<file path="config.mk">
export PLATFORM = asap7
export DESIGN_NAME = shift_add_mul
export DESIGN_NICKNAME = d
export VERILOG_FILES = /design/src/rtl/shift_add_mul_pkg.sv /design/src/rtl/shift_add_mul_ctrl.sv /design/src/rtl/shift_add_mul.sv
export SDC_FILE = /design/constraint.sdc
export NUM_CORES = 1
export LEC_CHECK = 0
export BUFFER_PORTS_ARGS = -buffer_cell BUFx3_ASAP7_75t_R
export CAP_MARGIN = 20
export CORE_MARGIN = 0.5
export CORE_UTILIZATION = 50
export CORNER = WC
export CTS_BUF_LIST = BUFx2_ASAP7_75t_R
export DETAILED_ROUTE_END_ITERATION = 10
export PLACE_DENSITY = 0.7
export SYNTH_ARGS = -nofsm -noshare
export SYNTH_HDL_FRONTEND = slang
export SYNTH_SLANG_ARGS = --single-unit
</file>
<file path="constraint.sdc">
# times in ps, capacitances in fF
create_clock -name clk -period 1129 [get_ports clk]
set_input_delay 112.9 -clock clk [delete_from_list [all_inputs] [get_ports clk]]
set_output_delay 112.9 -clock clk [all_outputs]
set_load 0.5 [all_outputs]
</file>
<file path="src/rtl/shift_add_mul_pkg.sv">
// rtl/shift_add_mul_pkg.sv - shared FSM state encoding for the shift-add multiplier
package shift_add_mul_pkg;

    localparam int STATE_W = 2;

    typedef enum logic [STATE_W-1:0] {
        IDLE = 2'd0,
        RUN  = 2'd1,
        DONE = 2'd2
    } state_t;

endpackage

</file>
<file path="src/rtl/shift_add_mul_ctrl.sv">
// rtl/shift_add_mul_ctrl.sv - sequencing FSM: emits load/step/finish strobes, busy and done
module shift_add_mul_ctrl
    import shift_add_mul_pkg::*;
(
    input  logic clk,
    input  logic rst_n,
    input  logic start,
    input  logic b_zero,
    output logic busy,
    output logic done,
    output logic load,
    output logic step,
    output logic finish
);

    state_t state_q;
    state_t state_d;

    always_ff @(posedge clk or negedge rst_n) begin
        if (!rst_n) begin
            state_q <= IDLE;
        end else begin
            state_q <= state_d;
        end
    end

    always_comb begin
        state_d = state_q;
        load    = 1'b0;
        step    = 1'b0;
        finish  = 1'b0;
        case (state_q)
            IDLE: begin
                if (start) begin
                    load    = 1'b1;
                    state_d = RUN;
                end
            end
            RUN: begin
                // start is deliberately not looked at here or in DONE
                if (b_zero) begin
                    finish  = 1'b1;
                    state_d = DONE;
                end else begin
                    step = 1'b1;
                end
            end
            DONE: begin
                state_d = IDLE;
            end
            default: begin
                state_d = IDLE;
            end
        endcase
    end

    assign busy = (state_q == RUN);
    assign done = (state_q == DONE);

endmodule

</file>
<file path="src/rtl/shift_add_mul.sv">
// rtl/shift_add_mul.sv - sequential shift-add multiplier; optional signed mode under SEQ_MUL_SIGNED_EN
module shift_add_mul
    import shift_add_mul_pkg::*;
#(
    parameter int WIDTH = 16
) (
    input  logic               clk,
    input  logic               rst_n,
    input  logic               start,
`ifdef SEQ_MUL_SIGNED_EN
    input  logic               signed_op,
`endif
    input  logic [WIDTH-1:0]   a_in,
    input  logic [WIDTH-1:0]   b_in,
    output logic               busy,
    output logic               done,
    output logic [2*WIDTH-1:0] product
);

    logic [2*WIDTH-1:0] a_reg;
    logic [WIDTH-1:0]   b_reg;
    logic [2*WIDTH-1:0] acc;
    logic               neg_q;

    logic               load;
    logic               step;
    logic               finish;
    logic               b_zero;

    logic [WIDTH-1:0]   a_mag;
    logic [WIDTH-1:0]   b_mag;
    logic               neg_d;

`ifdef SEQ_MUL_SIGNED_EN
    // The most-negative value negates onto itself, which read unsigned is its magnitude.
    always_comb begin
        a_mag = (signed_op && a_in[WIDTH-1]) ? ('0 - a_in) : a_in;
        b_mag = (signed_op && b_in[WIDTH-1]) ? ('0 - b_in) : b_in;
        neg_d = signed_op && (a_in[WIDTH-1] ^ b_in[WIDTH-1]);
    end
`else
    always_comb begin
        a_mag = a_in;
        b_mag = b_in;
        neg_d = 1'b0;
    end
`endif

    assign b_zero = (b_reg == '0);

    shift_add_mul_ctrl u_ctrl (
        .clk    (clk),
        .rst_n  (rst_n),
        .start  (start),
        .b_zero (b_zero),
        .busy   (busy),
        .done   (done),
        .load   (load),
        .step   (step),
        .finish (finish)
    );

    always_ff @(posedge clk or negedge rst_n) begin
        if (!rst_n) begin
            a_reg   <= '0;
            b_reg   <= '0;
            acc     <= '0;
            neg_q   <= 1'b0;
            product <= '0;
        end else begin
            if (load) begin
                a_reg <= {{WIDTH{1'b0}}, a_mag};
                b_reg <= b_mag;
                acc   <= '0;
                neg_q <= neg_d;
            end else if (step) begin
                acc   <= acc + (b_reg[0] ? a_reg : '0);
                a_reg <= a_reg << 1;
                b_reg <= b_reg >> 1;
            end
            if (finish) begin
                product <= neg_q ? ('0 - acc) : acc;
            end
        end
    end

endmodule
</file>
* Word level (Yosys, flattened, before mapping)
Index checks and enable logic that the tools add are counted.
** Storage, ports and cells
- Logic and storage cells :: 30
- Output and inout bits :: 34
- Flip-flop bits (word level) :: 114
** Cells by class
- Muxes and demuxes :: 16
- Add/subtract/negate cells :: 1
- Reductions and logical operators :: 4
- Equality and inequality tests :: 4
** Operators by type and width (count)
- $mux W32 :: 5
- $add A32 B32 Y32 :: 1
- $mux W16 :: 2
- $logic_not A16 Y1 :: 1
- $mux W1 :: 6
- $mux W2 :: 2
- $pmux W2 S2 :: 1
- $eq A2 B1 Y1 const B :: 1
- $eq A2 B2 Y1 const B :: 1
- $logic_not A2 Y1 :: 1
- $ne A2 B1 Y1 const B :: 1
- $ne A2 B2 Y1 const B :: 1
- $reduce_and A2 Y1 :: 1
- $reduce_bool A2 Y1 :: 1

* Longest topological paths before layout
Gate-level depths: netlist of the first run.
- Word-level depth :: 5
- Gate-level depth with buffers :: 18
- Gate-level depth less buffers :: 12

* By module
A second synthesis of the first run with hierarchy kept.
** Unflattened totals
- Cell total of the unflattened synthesis :: 1137
- Area total of the unflattened synthesis :: 142.286 µm²
** Modules (own cells, without submodules)
- shift_add_mul :: cells an instance 1123, sequential area each 42.457 µm², area an instance 140.566 µm², times used 1
- shift_add_mul_ctrl :: cells an instance 14, sequential area each 0.758 µm², area an instance 1.720 µm², times used 1

* Worst setup path before layout of the first run
No wires, ideal clock.
- Path type :: reg-to-reg
- From :: reg b_reg[0]
- To :: reg acc[22]
- Arrival :: 906.0 ps
- Data required time :: 1094.4 ps
- Stages on the path, launching flop included :: 19
- Setup slack :: 188.4 ps
- Clock period less this slack :: 940.6 ps
- Path through :: DFFASRHQNx1 -> BUFx2 -> BUFx3 -> BUFx3 -> BUFx3 -> BUFx3 -> BUFx2 -> OR3x1 -> INVx1 -> FAx1 -> OR4x1 -> OA21x2 -> AO211x2 -> AO211x2 -> AO221x1 -> OA211x2 -> XNOR2x2 -> AND3x1 -> AO21x1
** On the way
- Cells in the longest elaborated chain, start to end :: 4
- Elaborated cells between the ends (all ways) :: 8
- Those cells by class :: add/sub: 1; mux: 5; reduce/logical: 2
** Ends and longest elaborated chain
- start, declared :: line shift_add_mul.sv:21 : logic [WIDTH-1:0] b_reg;
- start signal, assigned :: line shift_add_mul.sv:73 : b_reg <= b_mag;
- start signal, assigned :: line shift_add_mul.sv:79 : b_reg <= b_reg >> 1;
- $mux W32 / $logic_not A16 Y1 (equally long branches) :: line shift_add_mul.sv:77, shift_add_mul.sv:49
- $add A32 B32 Y32 / $mux W1 (equally long branches) :: line shift_add_mul.sv:77, shift_add_mul_ctrl.sv:41
- $mux W32 / $mux W1 (equally long branches) :: line shift_add_mul.sv:76, shift_add_mul_ctrl.sv:32
- $mux W32 / $reduce_bool A2 Y1 (equally long branches)
- end signal, assigned :: line shift_add_mul.sv:77 : acc <= acc + (b_reg[0] ? a_reg : '0);
- end, declared :: line shift_add_mul.sv:22 : logic [2*WIDTH-1:0] acc;
Parallel ways exist; a longest one is shown, timed or not. The select of a mux whose other input is x is not followed.
A chain may end at the register's enable or synchronous reset.

* Worst setup path after layout of the first run
- From :: reg b_reg[0]
- To :: reg acc[31]
The elaborated chain is that of the path after synthesis.

==> results.txt, run 1 <==
Power Total: 0.710 mW
fraction of layout cells with a size suffix above 1: 31.2%
Setup Fix Bufs, Post-CTS: 0
via count: 10800
P_sw: 0.325 mW
Post-Syn Area per Cell: 0.130 µm²
M2 GRT Util: 28.9%
final hold violation count: 0
I/O pin total: 69
unique cell type count in the Yosys netlist: 46
RSZ-0062 raised after global routing: false
H-tree levels: 4
CP required: 1238 ps
Switching Fraction: 45.7%
most used routing layer: M2
grt M3 use: 25.1%
worst reg2reg startpoint: b_reg[0]$_DFFE_PN0P_
Hold Path Origin: a_in[8]
critical path, cell by cell: BUFx5 -> BUFx5 -> AOI21x1 -> OR3x1 -> OA21x2 -> AO221x1 -> OA211x2 -> AO221x1 -> NAND3x1 -> AND4x1 -> AO221x1
Lkg Pwr: 1540 nW
1st-iter DRT viols: 405
Clock Tree Buf Depth: 2
post-route setup slack: 310 ps
initial core utilization: 50.7%
Arr. time, crit path: 928 ps
Reg power frac: 30.7%
die width: 17.6 µm
clk_skew: 14.6 ps
status: completed
crit path max-delay cell type: BUFx5
drt wl/cell: 2.28 µm
Max-Cap Viols: 0
Rows: 61
Critical Path Max Stage Delay: 135 ps
global route overflow: 0
worst hold path class: input port to flip-flop
max-slew violations: 0
Worst-Margin Slew: 270 ps
global-route wire length before repair: 4770 µm
Crit. Startpoint: b_reg[0]$_DFFE_PN0P_
Crit path top cell by count: AO221x1
clk sinks: 114
Synth Warn #: 1
Syn Inst Count: 1067
post-DP HPWL: 2050 µm
hold path cells: 3
sequential share of the synthesized area: 31.2%
reg-to-reg endpoint: acc[31]$_DFFE_PN0P_
startpoint types: flip-flop
fin nets: 1226
post-CTS sizing: 0
Tmin final: 819 ps
CP Class: flip-flop to flip-flop
Core Box Area: 273 µm²
f_max: 1220 MHz
Area Growth Syn to Fin: 8.68%
setup TNS: 0 ps
Worst-Skew Late Latency: 136 ps
Reg2Reg Depth: 11
Final GP Congestion: 0.594
PD cells: 4720 nW/µm²
hold-fix buffers at CTS: 11
final worst-path cycle share: 72.6%
pre-CTS setup slack: 320 ps
height of the die: 17.6 µm
DIE AREA: 311 µm²
vias in the first global route: 9512
port bufs: 68
gr usage total: 12.0%
vias per cell: 8.12
pin count of the biggest net entering global routing: 77
M4 usage: 2.37%
Mapped Area: 138 µm²
dpl cells: 1280
#FFs+latches synth: 114
post-route DRC violation count: 0
async set-reset flop share out of synthesis: 100%
post-route insts no fill: 1325
CP Capture Type: flip-flop
CTS tree: done
leading cell types in the layout, fill and taps excluded: 114 x DFFASRHQNx1, 114 x TIEHIx1, 113 x AO21x1, 109 x INVx1, 68 x BUFx3
Antenna Cells: 0
cts bufs inserted: 17
root buf cell: BUFx2
Detail Route Antenna Nets: 0
# setup viols final: 0
Slew headroom: 15.5%
Pre-antenna DRT Iters: 4
Min-Delay Endpoint: a_reg[8]$_DFFE_PN0P_
Reg clk slew, reported paths: 66 ps
WL final: 3020 µm
Max IR drop VDD: 1750 µV
Gate power share: 60.1%
Clk network pwr share: 9.2%
R2R Setup Slk: 310 ps
Pint: 0.384 mW
Most used DFF post-synth: DFFASRHQNx1
Max Fanout on Critical Path: 70
==> Yosys cell counts (21+ instances only) <==
cell type / number / area share [%]
OR2x2: 46 / 2.9
AO32x1: 22 / 1.9
AO21x1: 113 / 7.1
NOR2x1: 47 / 3.0
OAI21x1: 47 / 4.0
AND3x1: 37 / 2.3
BUFx2: 75 / 4.0
OR4x1: 31 / 2.3
AND2x2: 27 / 1.7
AO221x1: 21 / 2.2
AOI21x1: 28 / 2.4
INVx1: 109 / 3.4
OA21x2: 60 / 4.4
XNOR2x2: 42 / 4.9
BUFx3: 21 / 1.3
DFFASRHQNx1: 114 / 31
OR3x1: 60 / 3.8
==> per-stage QoR <==
step	utilization [%]	cell area [µm²]	hold slack [ps]
2_1_floorplan	-	143	84.7
3_3_place_gp	53.4	146	98.6
3_5_place_dp	53.4	146	101
4_1_cts	55.0	150	1.59
5_1_grt	55.1	150	0.961
6_report	55.1	150	18.1
==> power by group through the flow <==
stage | clock network (mW) | registers [mW] | logic, mW
floorplan | 0 | 0.163 | 0.444
global placement | 0 | 0.220 | 0.419
detailed placement | 0 | 0.220 | 0.423
CTS | 0.0661 | 0.218 | 0.425
global route | 0.0692 | 0.223 | 0.446
finish | 0.0652 | 0.218 | 0.427
==> layout make-up <==
cell class | instances | area (µm²)
Clock buffer | 17 | 1.24
Tie cell | 114 | 4.99
Fill cell | 1540 | 123
Clock inverter | 15 | 2.36
Tap cell | 122 | 3.56
Inverter | 112 | 4.94
Sequential cell | 114 | 43.2
Multi-Input combinational cell | 737 | 81.9
Timing Repair Buffer | 94 | 8.21
==> cells by family (layout without fill, tap and decap cells) <==
| logic type | count (synthesis) | in the layout | share of synthesized area (%) |
|---|---|---|---|
| AOI/OAI and AO/OA | 362 | 362 | 30.4 |
| xor gates and xnor gates | 56 | 56 | 6.58 |
| adders and majority gates | 21 | 21 | 2.04 |
| buffers and inverters | 215 | 238 | 9.56 |
| DFF | 114 | 114 | 31.2 |
| other | 1 | 114 | 0.0316 |
| and+or+nand+nor | 298 | 298 | 20.1 |
==> worst max path at each step <==
stage / to / slack, ps / cells after the start
after global routing: acc[31]$_DFFE_PN0P_ / 289 / 11
after detailed placement: acc[31]$_DFFE_PN0P_ / 320 / 11
after global placement: acc[31]$_DFFE_PN0P_ / 324 / 11
final: acc[31]$_DFFE_PN0P_ / 310 / 11
after floorplan: acc[22]$_DFFE_PN0P_ / 188 / 18
after CTS: acc[31]$_DFFE_PN0P_ / 313 / 11
==> layer usage <==
layer / wire length (µm) / share of wire [%]
M5: 47 / 1.6
M7: 0 / 0
M3: 1560 / 52
M6: 0 / 0
M4: 245 / 8.1
M2: 1160 / 38
==> worst max-delay path, delay by kind of cell, from the launching register on <==
kind | cells | cell delay, ps
AOI/OAI and AO/OA | 6 | 266
DFF | 1 | 118
buffers and inverters | 2 | 233
and+or+nand+nor | 3 | 150
Note: power is estimated with default switching activity, not from simulation.
==> run 2: changes to the inputs <==
- clock period: 1129 -> 830 ps (I/O delays scaled with it)
==> run 2 against run 1 <==
- count of clock-buffer cells in the layout up 2
- cell count up 2.9%
- register-to-register slack worse by 230 ps
- non-clock buffer count up 39
- worst setup slack worse by 230 ps
- sequential power up 35%
- critical path depth unchanged
- largest cell class unchanged
- largest power group unchanged
==> results.txt, run 2 (synthesis results as in run 1) <==
final hold violation count: 0 (unchanged)
global-route wire length before repair: 4800 µm (was 4770 µm)
port bufs: 68 (unchanged)
drt wl/cell: 2.21 µm (was 2.28 µm)
Worst-Skew Late Latency: 129 ps (was 136 ps)
Min-Delay Endpoint: a_reg[8]$_DFFE_PN0P_ (unchanged)
H-tree levels: 4 (unchanged)
worst hold path class: input port to flip-flop (unchanged)
Lkg Pwr: 1570 nW (was 1540 nW)
CP Capture Type: flip-flop (unchanged)
Slew headroom: 18.3% (was 15.5%)
post-CTS sizing: 0 (unchanged)
worst reg2reg startpoint: b_reg[0]$_DFFE_PN0P_ (unchanged)
final worst-path cycle share: 90.4% (was 72.6%)
CP required: 932 ps (was 1238 ps)
WL final: 3010 µm (was 3020 µm)
Core Box Area: 273 µm² (unchanged)
hold path cells: 4 (was 3)
Reg2Reg Depth: 11 (unchanged)
global route overflow: 0 (unchanged)
height of the die: 17.6 µm (unchanged)
Tmin final: 750 ps (was 819 ps)
reg-to-reg endpoint: acc[31]$_DFFE_PN0P_ (unchanged)
fin nets: 1265 (was 1226)
Max IR drop VDD: 2900 µV (was 1750 µV)
Clock Tree Buf Depth: 2 (unchanged)
# setup viols final: 0 (unchanged)
1st-iter DRT viols: 361 (was 405)
post-route DRC violation count: 0 (unchanged)
hold-fix buffers at CTS: 42 (was 11)
DIE AREA: 311 µm² (unchanged)
Max Fanout on Critical Path: 72 (was 70)
Antenna Cells: 0 (unchanged)
Hold Path Origin: a_in[8] (unchanged)
f_max: 1330 MHz (was 1220 MHz)
initial core utilization: 50.7% (unchanged)
CTS tree: done (unchanged)
fraction of layout cells with a size suffix above 1: 33.3% (was 31.2%)
Final GP Congestion: 0.582 (was 0.594)
clk sinks: 114 (unchanged)
Fill cells: 1497 (was 1540)
max-slew violations: 0 (unchanged)
I/O pin total: 69 (unchanged)
status: completed (unchanged)
Area Growth Syn to Fin: 9.85% (was 8.68%)
Reg clk slew, reported paths: 54 ps (was 66 ps)
startpoint types: flip-flop (unchanged)
vias in the first global route: 9615 (was 9512)
Pre-antenna DRT Iters: 4 (unchanged)
Setup Fix Bufs, Post-CTS: 0 (unchanged)
leading cell types in the layout, fill and taps excluded: 114 x DFFASRHQNx1, 114 x TIEHIx1, 113 x AO21x1, 109 x INVx1, 76 x BUFx2 (was 114 x DFFASRHQNx1, 114 x TIEHIx1, 113 x AO21x1, 109 x INVx1, 68 x BUFx3)
post-DP HPWL: 2050 µm (about the same)
Rows: 61 (unchanged)
die width: 17.6 µm (unchanged)
clk_skew: 10.9 ps (was 14.6 ps)
root buf cell: BUFx2 (unchanged)
via count: 10800 (about the same)
Max-Cap Viols: 0 (unchanged)
setup TNS: 0 ps (unchanged)
RSZ-0062 raised after global routing: false (unchanged)
vias per cell: 7.94 (was 8.12)
Worst-Margin Slew: 262 ps (was 270 ps)
R2R Setup Slk: 80 ps (was 310 ps)
cts bufs inserted: 17 (unchanged)
Final Core Density: 55.7% (was 55.1%)
Detail Route Antenna Nets: 0 (unchanged)
PD cells: 6290 nW/µm² (was 4720 nW/µm²)
CP Class: flip-flop to flip-flop (unchanged)
gr usage total: 12.0% (about the same)
Arr. time, crit path: 852 ps (was 928 ps)
pin count of the biggest net entering global routing: 73 (was 77)
[run 2: metrics by stage]
| stage | hold slack (ps) | std cells | setup slack (ps) | power, mW | cell area [µm²] |
|---|---|---|---|---|---|
| after detailed placement | 94.8 | 1285 | 98.2 | 0.874 | 146 |
| final | 23.2 | 1364 | 79.8 | 0.957 | 152 |
| after floorplan | 54.8 | 1180 | -16.8 | 0.837 | 144 |
| after CTS | 0.439 | 1359 | 89.5 | 0.954 | 152 |
| after global placement | 94.1 | 1285 | 106 | 0.869 | 146 |
| after global routing | 5.98 | 1364 | 47.6 | 0.996 | 152 |
[run 2: worst max path at each step]
stage                    startpoint                  end  slack (ps)  cells after the start
4_1_cts        b_reg[0]$_DFFE_PN0P_  acc[31]$_DFFE_PN0P_          89                     11
2_1_floorplan  b_reg[0]$_DFFE_PN0P_  acc[22]$_DFFE_PN0P_         -17                     18
5_1_grt        b_reg[0]$_DFFE_PN0P_  acc[31]$_DFFE_PN0P_          48                     11
3_3_place_gp   b_reg[0]$_DFFE_PN0P_  acc[22]$_DFFE_PN0P_         106                     11
3_5_place_dp   b_reg[0]$_DFFE_PN0P_  acc[31]$_DFFE_PN0P_          98                     11
6_report       b_reg[0]$_DFFE_PN0P_  acc[31]$_DFFE_PN0P_          80                     11
[run 2: critical path, cell delays in order (launching register included)]
cell         delay (ps)
DFFASRHQNx1         115
BUFx6f               74
BUFx6f               96
AOI21x1              34
OR3x1                66
OA21x2               36
AO221x1              48
OA211x2              59
AO221x1              53
NAND3x1              34
AND4x1               49
AO221x1              31
[run 2: routing by layer]
layer	part of all wire [%]	global-route usage (%)	vias up	wire length (µm)
M7	0	0	-	0
M6	0.033	0	0	1
M5	1.8	2.38	2	54
M4	8.9	2.16	68	267
M3	51	24.9	684	1540
M2	38	29.0	6078	1140
M1	-	-	3995	-
[run 2: power by group]
part           switching (mW)  internal [mW]  total, mW
registers               0.102          0.192      0.294
clock network          0.0541         0.0240     0.0781
logic                   0.278          0.305      0.584
total                   0.434          0.521      0.957
[run 2: area by class of cell]
type	instances	area [µm²]	share of cell area, %
well taps	122	3.56	2.34
repair buffers	133	11.0	7.22
flip-flops and latches	114	43.2	28.4
clock inverters	13	1.06	0.700
inverters	112	4.94	3.25
multi-input cells	737	81.9	53.9
clock buffers	19	1.39	0.911
tie cells	114	4.99	3.28
==> run 3: changes to the inputs <==
- SYNTH_HIERARCHICAL: default -> 1
- SYNTH_MINIMUM_KEEP_SIZE: default -> 0
- clock period: 830 -> 920 ps (I/O delays scaled with it)
==> run 3 against run 2 <==
- flip-flop and latch count stayed put
- synthesized cell count is 6.6% higher
- cell area is 2.0% higher
- count of clock-buffer cells in the layout is 1 lower
- register-to-register slack better by 120 ps
- cell count is 4.0% higher
- largest cell class unchanged
- first-iteration DRC count is 14% higher
- hold slack worse by 9.9 ps
==> results.txt, run 3 <==
Reg2Reg Depth: 9 (was 11)
Crit. Startpoint: b_reg[0]$_DFFE_PN0P_ (unchanged)
WL final: 3050 µm (was 3010 µm)
Worst-Skew Late Latency: 130 ps (was 129 ps)
Crit path max-delay family: simple AND/OR/NAND/NOR gates (was compound AO/OA/AOI/OAI gates)
post-route DRC violation count: 0 (unchanged)
hold path cells: 3 (was 4)
vias per cell: 7.73 (was 7.94)
PD cells: 6290 nW/µm² (about the same)
#FFs+latches synth: 114 (unchanged)
CP Capture Type: flip-flop (unchanged)
Post-Syn Area per Cell: 0.125 µm² (was 0.130 µm²)
CP required: 1019 ps (was 932 ps)
post-DP HPWL: 2070 µm (was 2050 µm)
root buf cell: BUFx2 (unchanged)
Arr. time, crit path: 817 ps (was 852 ps)
worst path buffer plus inverter count: 1 (was 2)
Core Box Area: 281 µm² (was 273 µm²)
reg-to-reg endpoint: acc[13]$_DFFE_PN0P_ (was acc[31]$_DFFE_PN0P_)
Worst-Margin Slew: 251 ps (was 262 ps)
Synth Warn #: 33 (was 1)
clk_skew: 16.2 ps (was 10.9 ps)
Final GP Congestion: 0.616 (was 0.582)
Max Fanout on Critical Path: 79 (was 72)
critical path, cell by cell: BUFx5 -> NOR3x1 -> OR4x1 -> OR3x1 -> AO221x1 -> OA211x2 -> XNOR2x2 -> AND3x1 -> OA21x2 (was BUFx6f -> BUFx6f -> AOI21x1 -> OR3x1 -> OA21x2 -> AO221x1 -> OA211x2 -> AO221x1 -> NAND3x1 -> AND4x1 -> AO221x1)
crit path max-delay cell type: DFFASRHQNx1 (unchanged)
M3 WL: 1520 µm (was 1540 µm)
initial core utilization: 50.6% (was 50.7%)
Min-Delay Endpoint: b_reg[9]$_DFFE_PN0P_ (was a_reg[8]$_DFFE_PN0P_)
Detail Route Antenna Nets: 0 (unchanged)
gr usage total: 11.5% (was 12.0%)
Antenna Cells: 0 (unchanged)
Syn Inst Count: 1137 (was 1067)
Yosys top cell by area: DFFASRHQNx1 (unchanged)
H-tree levels: 4 (unchanged)
worst reg2reg startpoint: b_reg[0]$_DFFE_PN0P_ (unchanged)
Hold Path Origin: b_in[9] (was a_in[8])
Max IR drop VDD: 1750 µV (was 2900 µV)
startpoint types: flip-flop (unchanged)
clk sinks: 114 (unchanged)
cts bufs inserted: 17 (unchanged)
vias in the first global route: 9621 (was 9615)
global-route wire length before repair: 4780 µm (was 4800 µm)
Most used DFF post-synth: DFFASRHQNx1 (unchanged)
ranking of synthesized cells by area: DFFASRHQNx1 30%, BUFx2 5.8%, NAND2x1 5.7%, AO21x1 5.5%, XNOR2x2 5.2% (was DFFASRHQNx1 31%, AO21x1 7.1%, XNOR2x2 4.9%, OA21x2 4.4%, OAI21x1 4.0%)
pin count of the biggest net entering global routing: 80 (was 73)
fraction of layout cells with a size suffix above 1: 36.1% (was 33.3%)
Pre-antenna DRT Iters: 5 (was 4)
RSZ-0062 raised after global routing: false (unchanged)
fin nets: 1318 (was 1265)
leading cell types in the layout, fill and taps excluded: 114 x DFFASRHQNx1, 114 x TIEHIx1, 104 x INVx1, 92 x NAND2x1, 90 x AO21x1 (was 114 x DFFASRHQNx1, 114 x TIEHIx1, 113 x AO21x1, 109 x INVx1, 76 x BUFx2)
async set-reset flop share out of synthesis: 100% (unchanged)
Max-Cap Viols: 0 (unchanged)
unique cell type count in the Yosys netlist: 44 (was 46)
sequential share of the synthesized area: 30.4% (was 31.2%)
Clock Tree Buf Depth: 2 (unchanged)
CP Class: flip-flop to flip-flop (unchanged)
Mapped Area: 142 µm² (was 138 µm²)
DIE AREA: 319 µm² (was 311 µm²)
height of the die: 17.9 µm (was 17.6 µm)
Critical Path Max Stage Delay: 127 ps (was 115 ps)
final worst-path cycle share: 78.1% (was 90.4%)
Slew headroom: 21.5% (was 18.3%)
I/O pin total: 69 (unchanged)
global route overflow: 0 (unchanged)
worst hold path class: input port to flip-flop (unchanged)
Tmin final: 718 ps (was 750 ps)
Lkg Pwr: 1570 nW (about the same)
# setup viols final: 0 (unchanged)
die width: 17.9 µm (was 17.6 µm)
status: completed (unchanged)
final hold violation count: 0 (unchanged)
Final Core Density: 55.2% (was 55.7%)
Area Growth Syn to Fin: 9.00% (was 9.85%)
1st-iter DRT viols: 410 (was 361)
Reg clk slew, reported paths: 52 ps (was 54 ps)
CTS tree: done (unchanged)
top-count cell post-synth: DFFASRHQNx1 (unchanged)
Rows: 62 (was 61)
Routed M4 length: 285 µm (was 267 µm)
via count: 11000 (was 10800)
setup TNS: 0 ps (unchanged)
drt wl/cell: 2.15 µm (was 2.21 µm)
port bufs: 68 (unchanged)
area share of the largest cell type after synthesis: 30.4% (was 31.2%)
max-slew violations: 0 (unchanged)
WL M2: 1170 µm (was 1140 µm)
R2R Setup Slk: 202 ps (was 80 ps)
Post-synth top cells: 114 x DFFASRHQNx1, 113 x BUFx2, 106 x INVx1 (was 114 x DFFASRHQNx1, 113 x AO21x1, 109 x INVx1)
f_max: 1390 MHz (was 1330 MHz)
==> run 3: cell count changes in the layout (fill, tap and decap cells not counted), sizes merged, moves of 9 or more <==
cell and delta:
OA211 +47, AO22 +12, OA21 +9, OR4 +12, AO32 -20, NAND2 +82, AO21 -23, OAI21 -35
==> run 3: kinds of logic after synthesis <==
family          Yosys count  share of synthesized area, %
xor+xnor                 52                          5.89
buf+inv                 235                          10.1
other cells               2                        0.0615
simple gates            386                          25.0
flops                   114                          30.4
fa+ha+maj                25                          2.36
compound gates          323                          26.1
==> run 3: power breakdown <==
group | internal [mW] | switching (mW) | leakage, nW | total [mW]
clock network | 0.0209 | 0.0503 | 33.9 | 0.0712
registers | 0.177 | 0.106 | 253 | 0.283
logic | 0.354 | 0.266 | 1290 | 0.621
==> run 3: worst max-delay path by stage <==
stage                                      to  cells after the start  slack, ps
after floorplan           acc[28]$_DFFE_PN0P_                     16         16
after global placement    acc[13]$_DFFE_PN0P_                      9        214
after detailed placement  acc[16]$_DFFE_PN0P_                      9        205
after CTS                 acc[13]$_DFFE_PN0P_                      9        198
after global routing      acc[16]$_DFFE_PN0P_                      9        167
final                     acc[13]$_DFFE_PN0P_                      9        202
==> run 3: per-stage QoR <==
stage               worst slack (ps)  instances  hold WS (ps)  power (mW)  instance area, µm²
floorplan                       16.3       1249          63.8       0.860                 147
CTS                              198       1394         0.870       0.970                 153
global placement                 214       1326           106       0.893                 148
detailed placement               205       1326           106       0.896                 148
global route                     167       1419         0.659        1.01                 155
finish                           202       1419          13.4       0.975                 155
==> run 3: repair_timing <==
item | in CTS | in global routing
setup buffers | 0 | 0
gates resized for setup | 0 | 0
endpoints found under the hold margin | 68 | 31
hold buffers | 36 | 25
==> run 3: layout make-up <==
type                    instances  area, µm²
fillers                      1548        126
multi-input cells             786       84.5
flip-flops and latches        114       43.2
repair buffers                142       11.6
tie cells                     114       4.99
inverters                     107       4.74
well taps                     124       3.62
clock buffers                  18       1.31
clock inverters                14       1.11
==> run 3: routing by layer <==
layer  vias up  track usage (%)  share of wire [%]
M5           4             2.84                2.1
M2        6102             28.6                 38
M1        4123                -                  -
M6           2                0              0.066
M4          75             1.97                9.3
M7           -                0               0.13
M3         668             23.0                 50
==> run 3: worst min-delay path, stage by stage <==
cell,delay [ps]
BUFx2,24
BUFx3,25
AO21x1,28
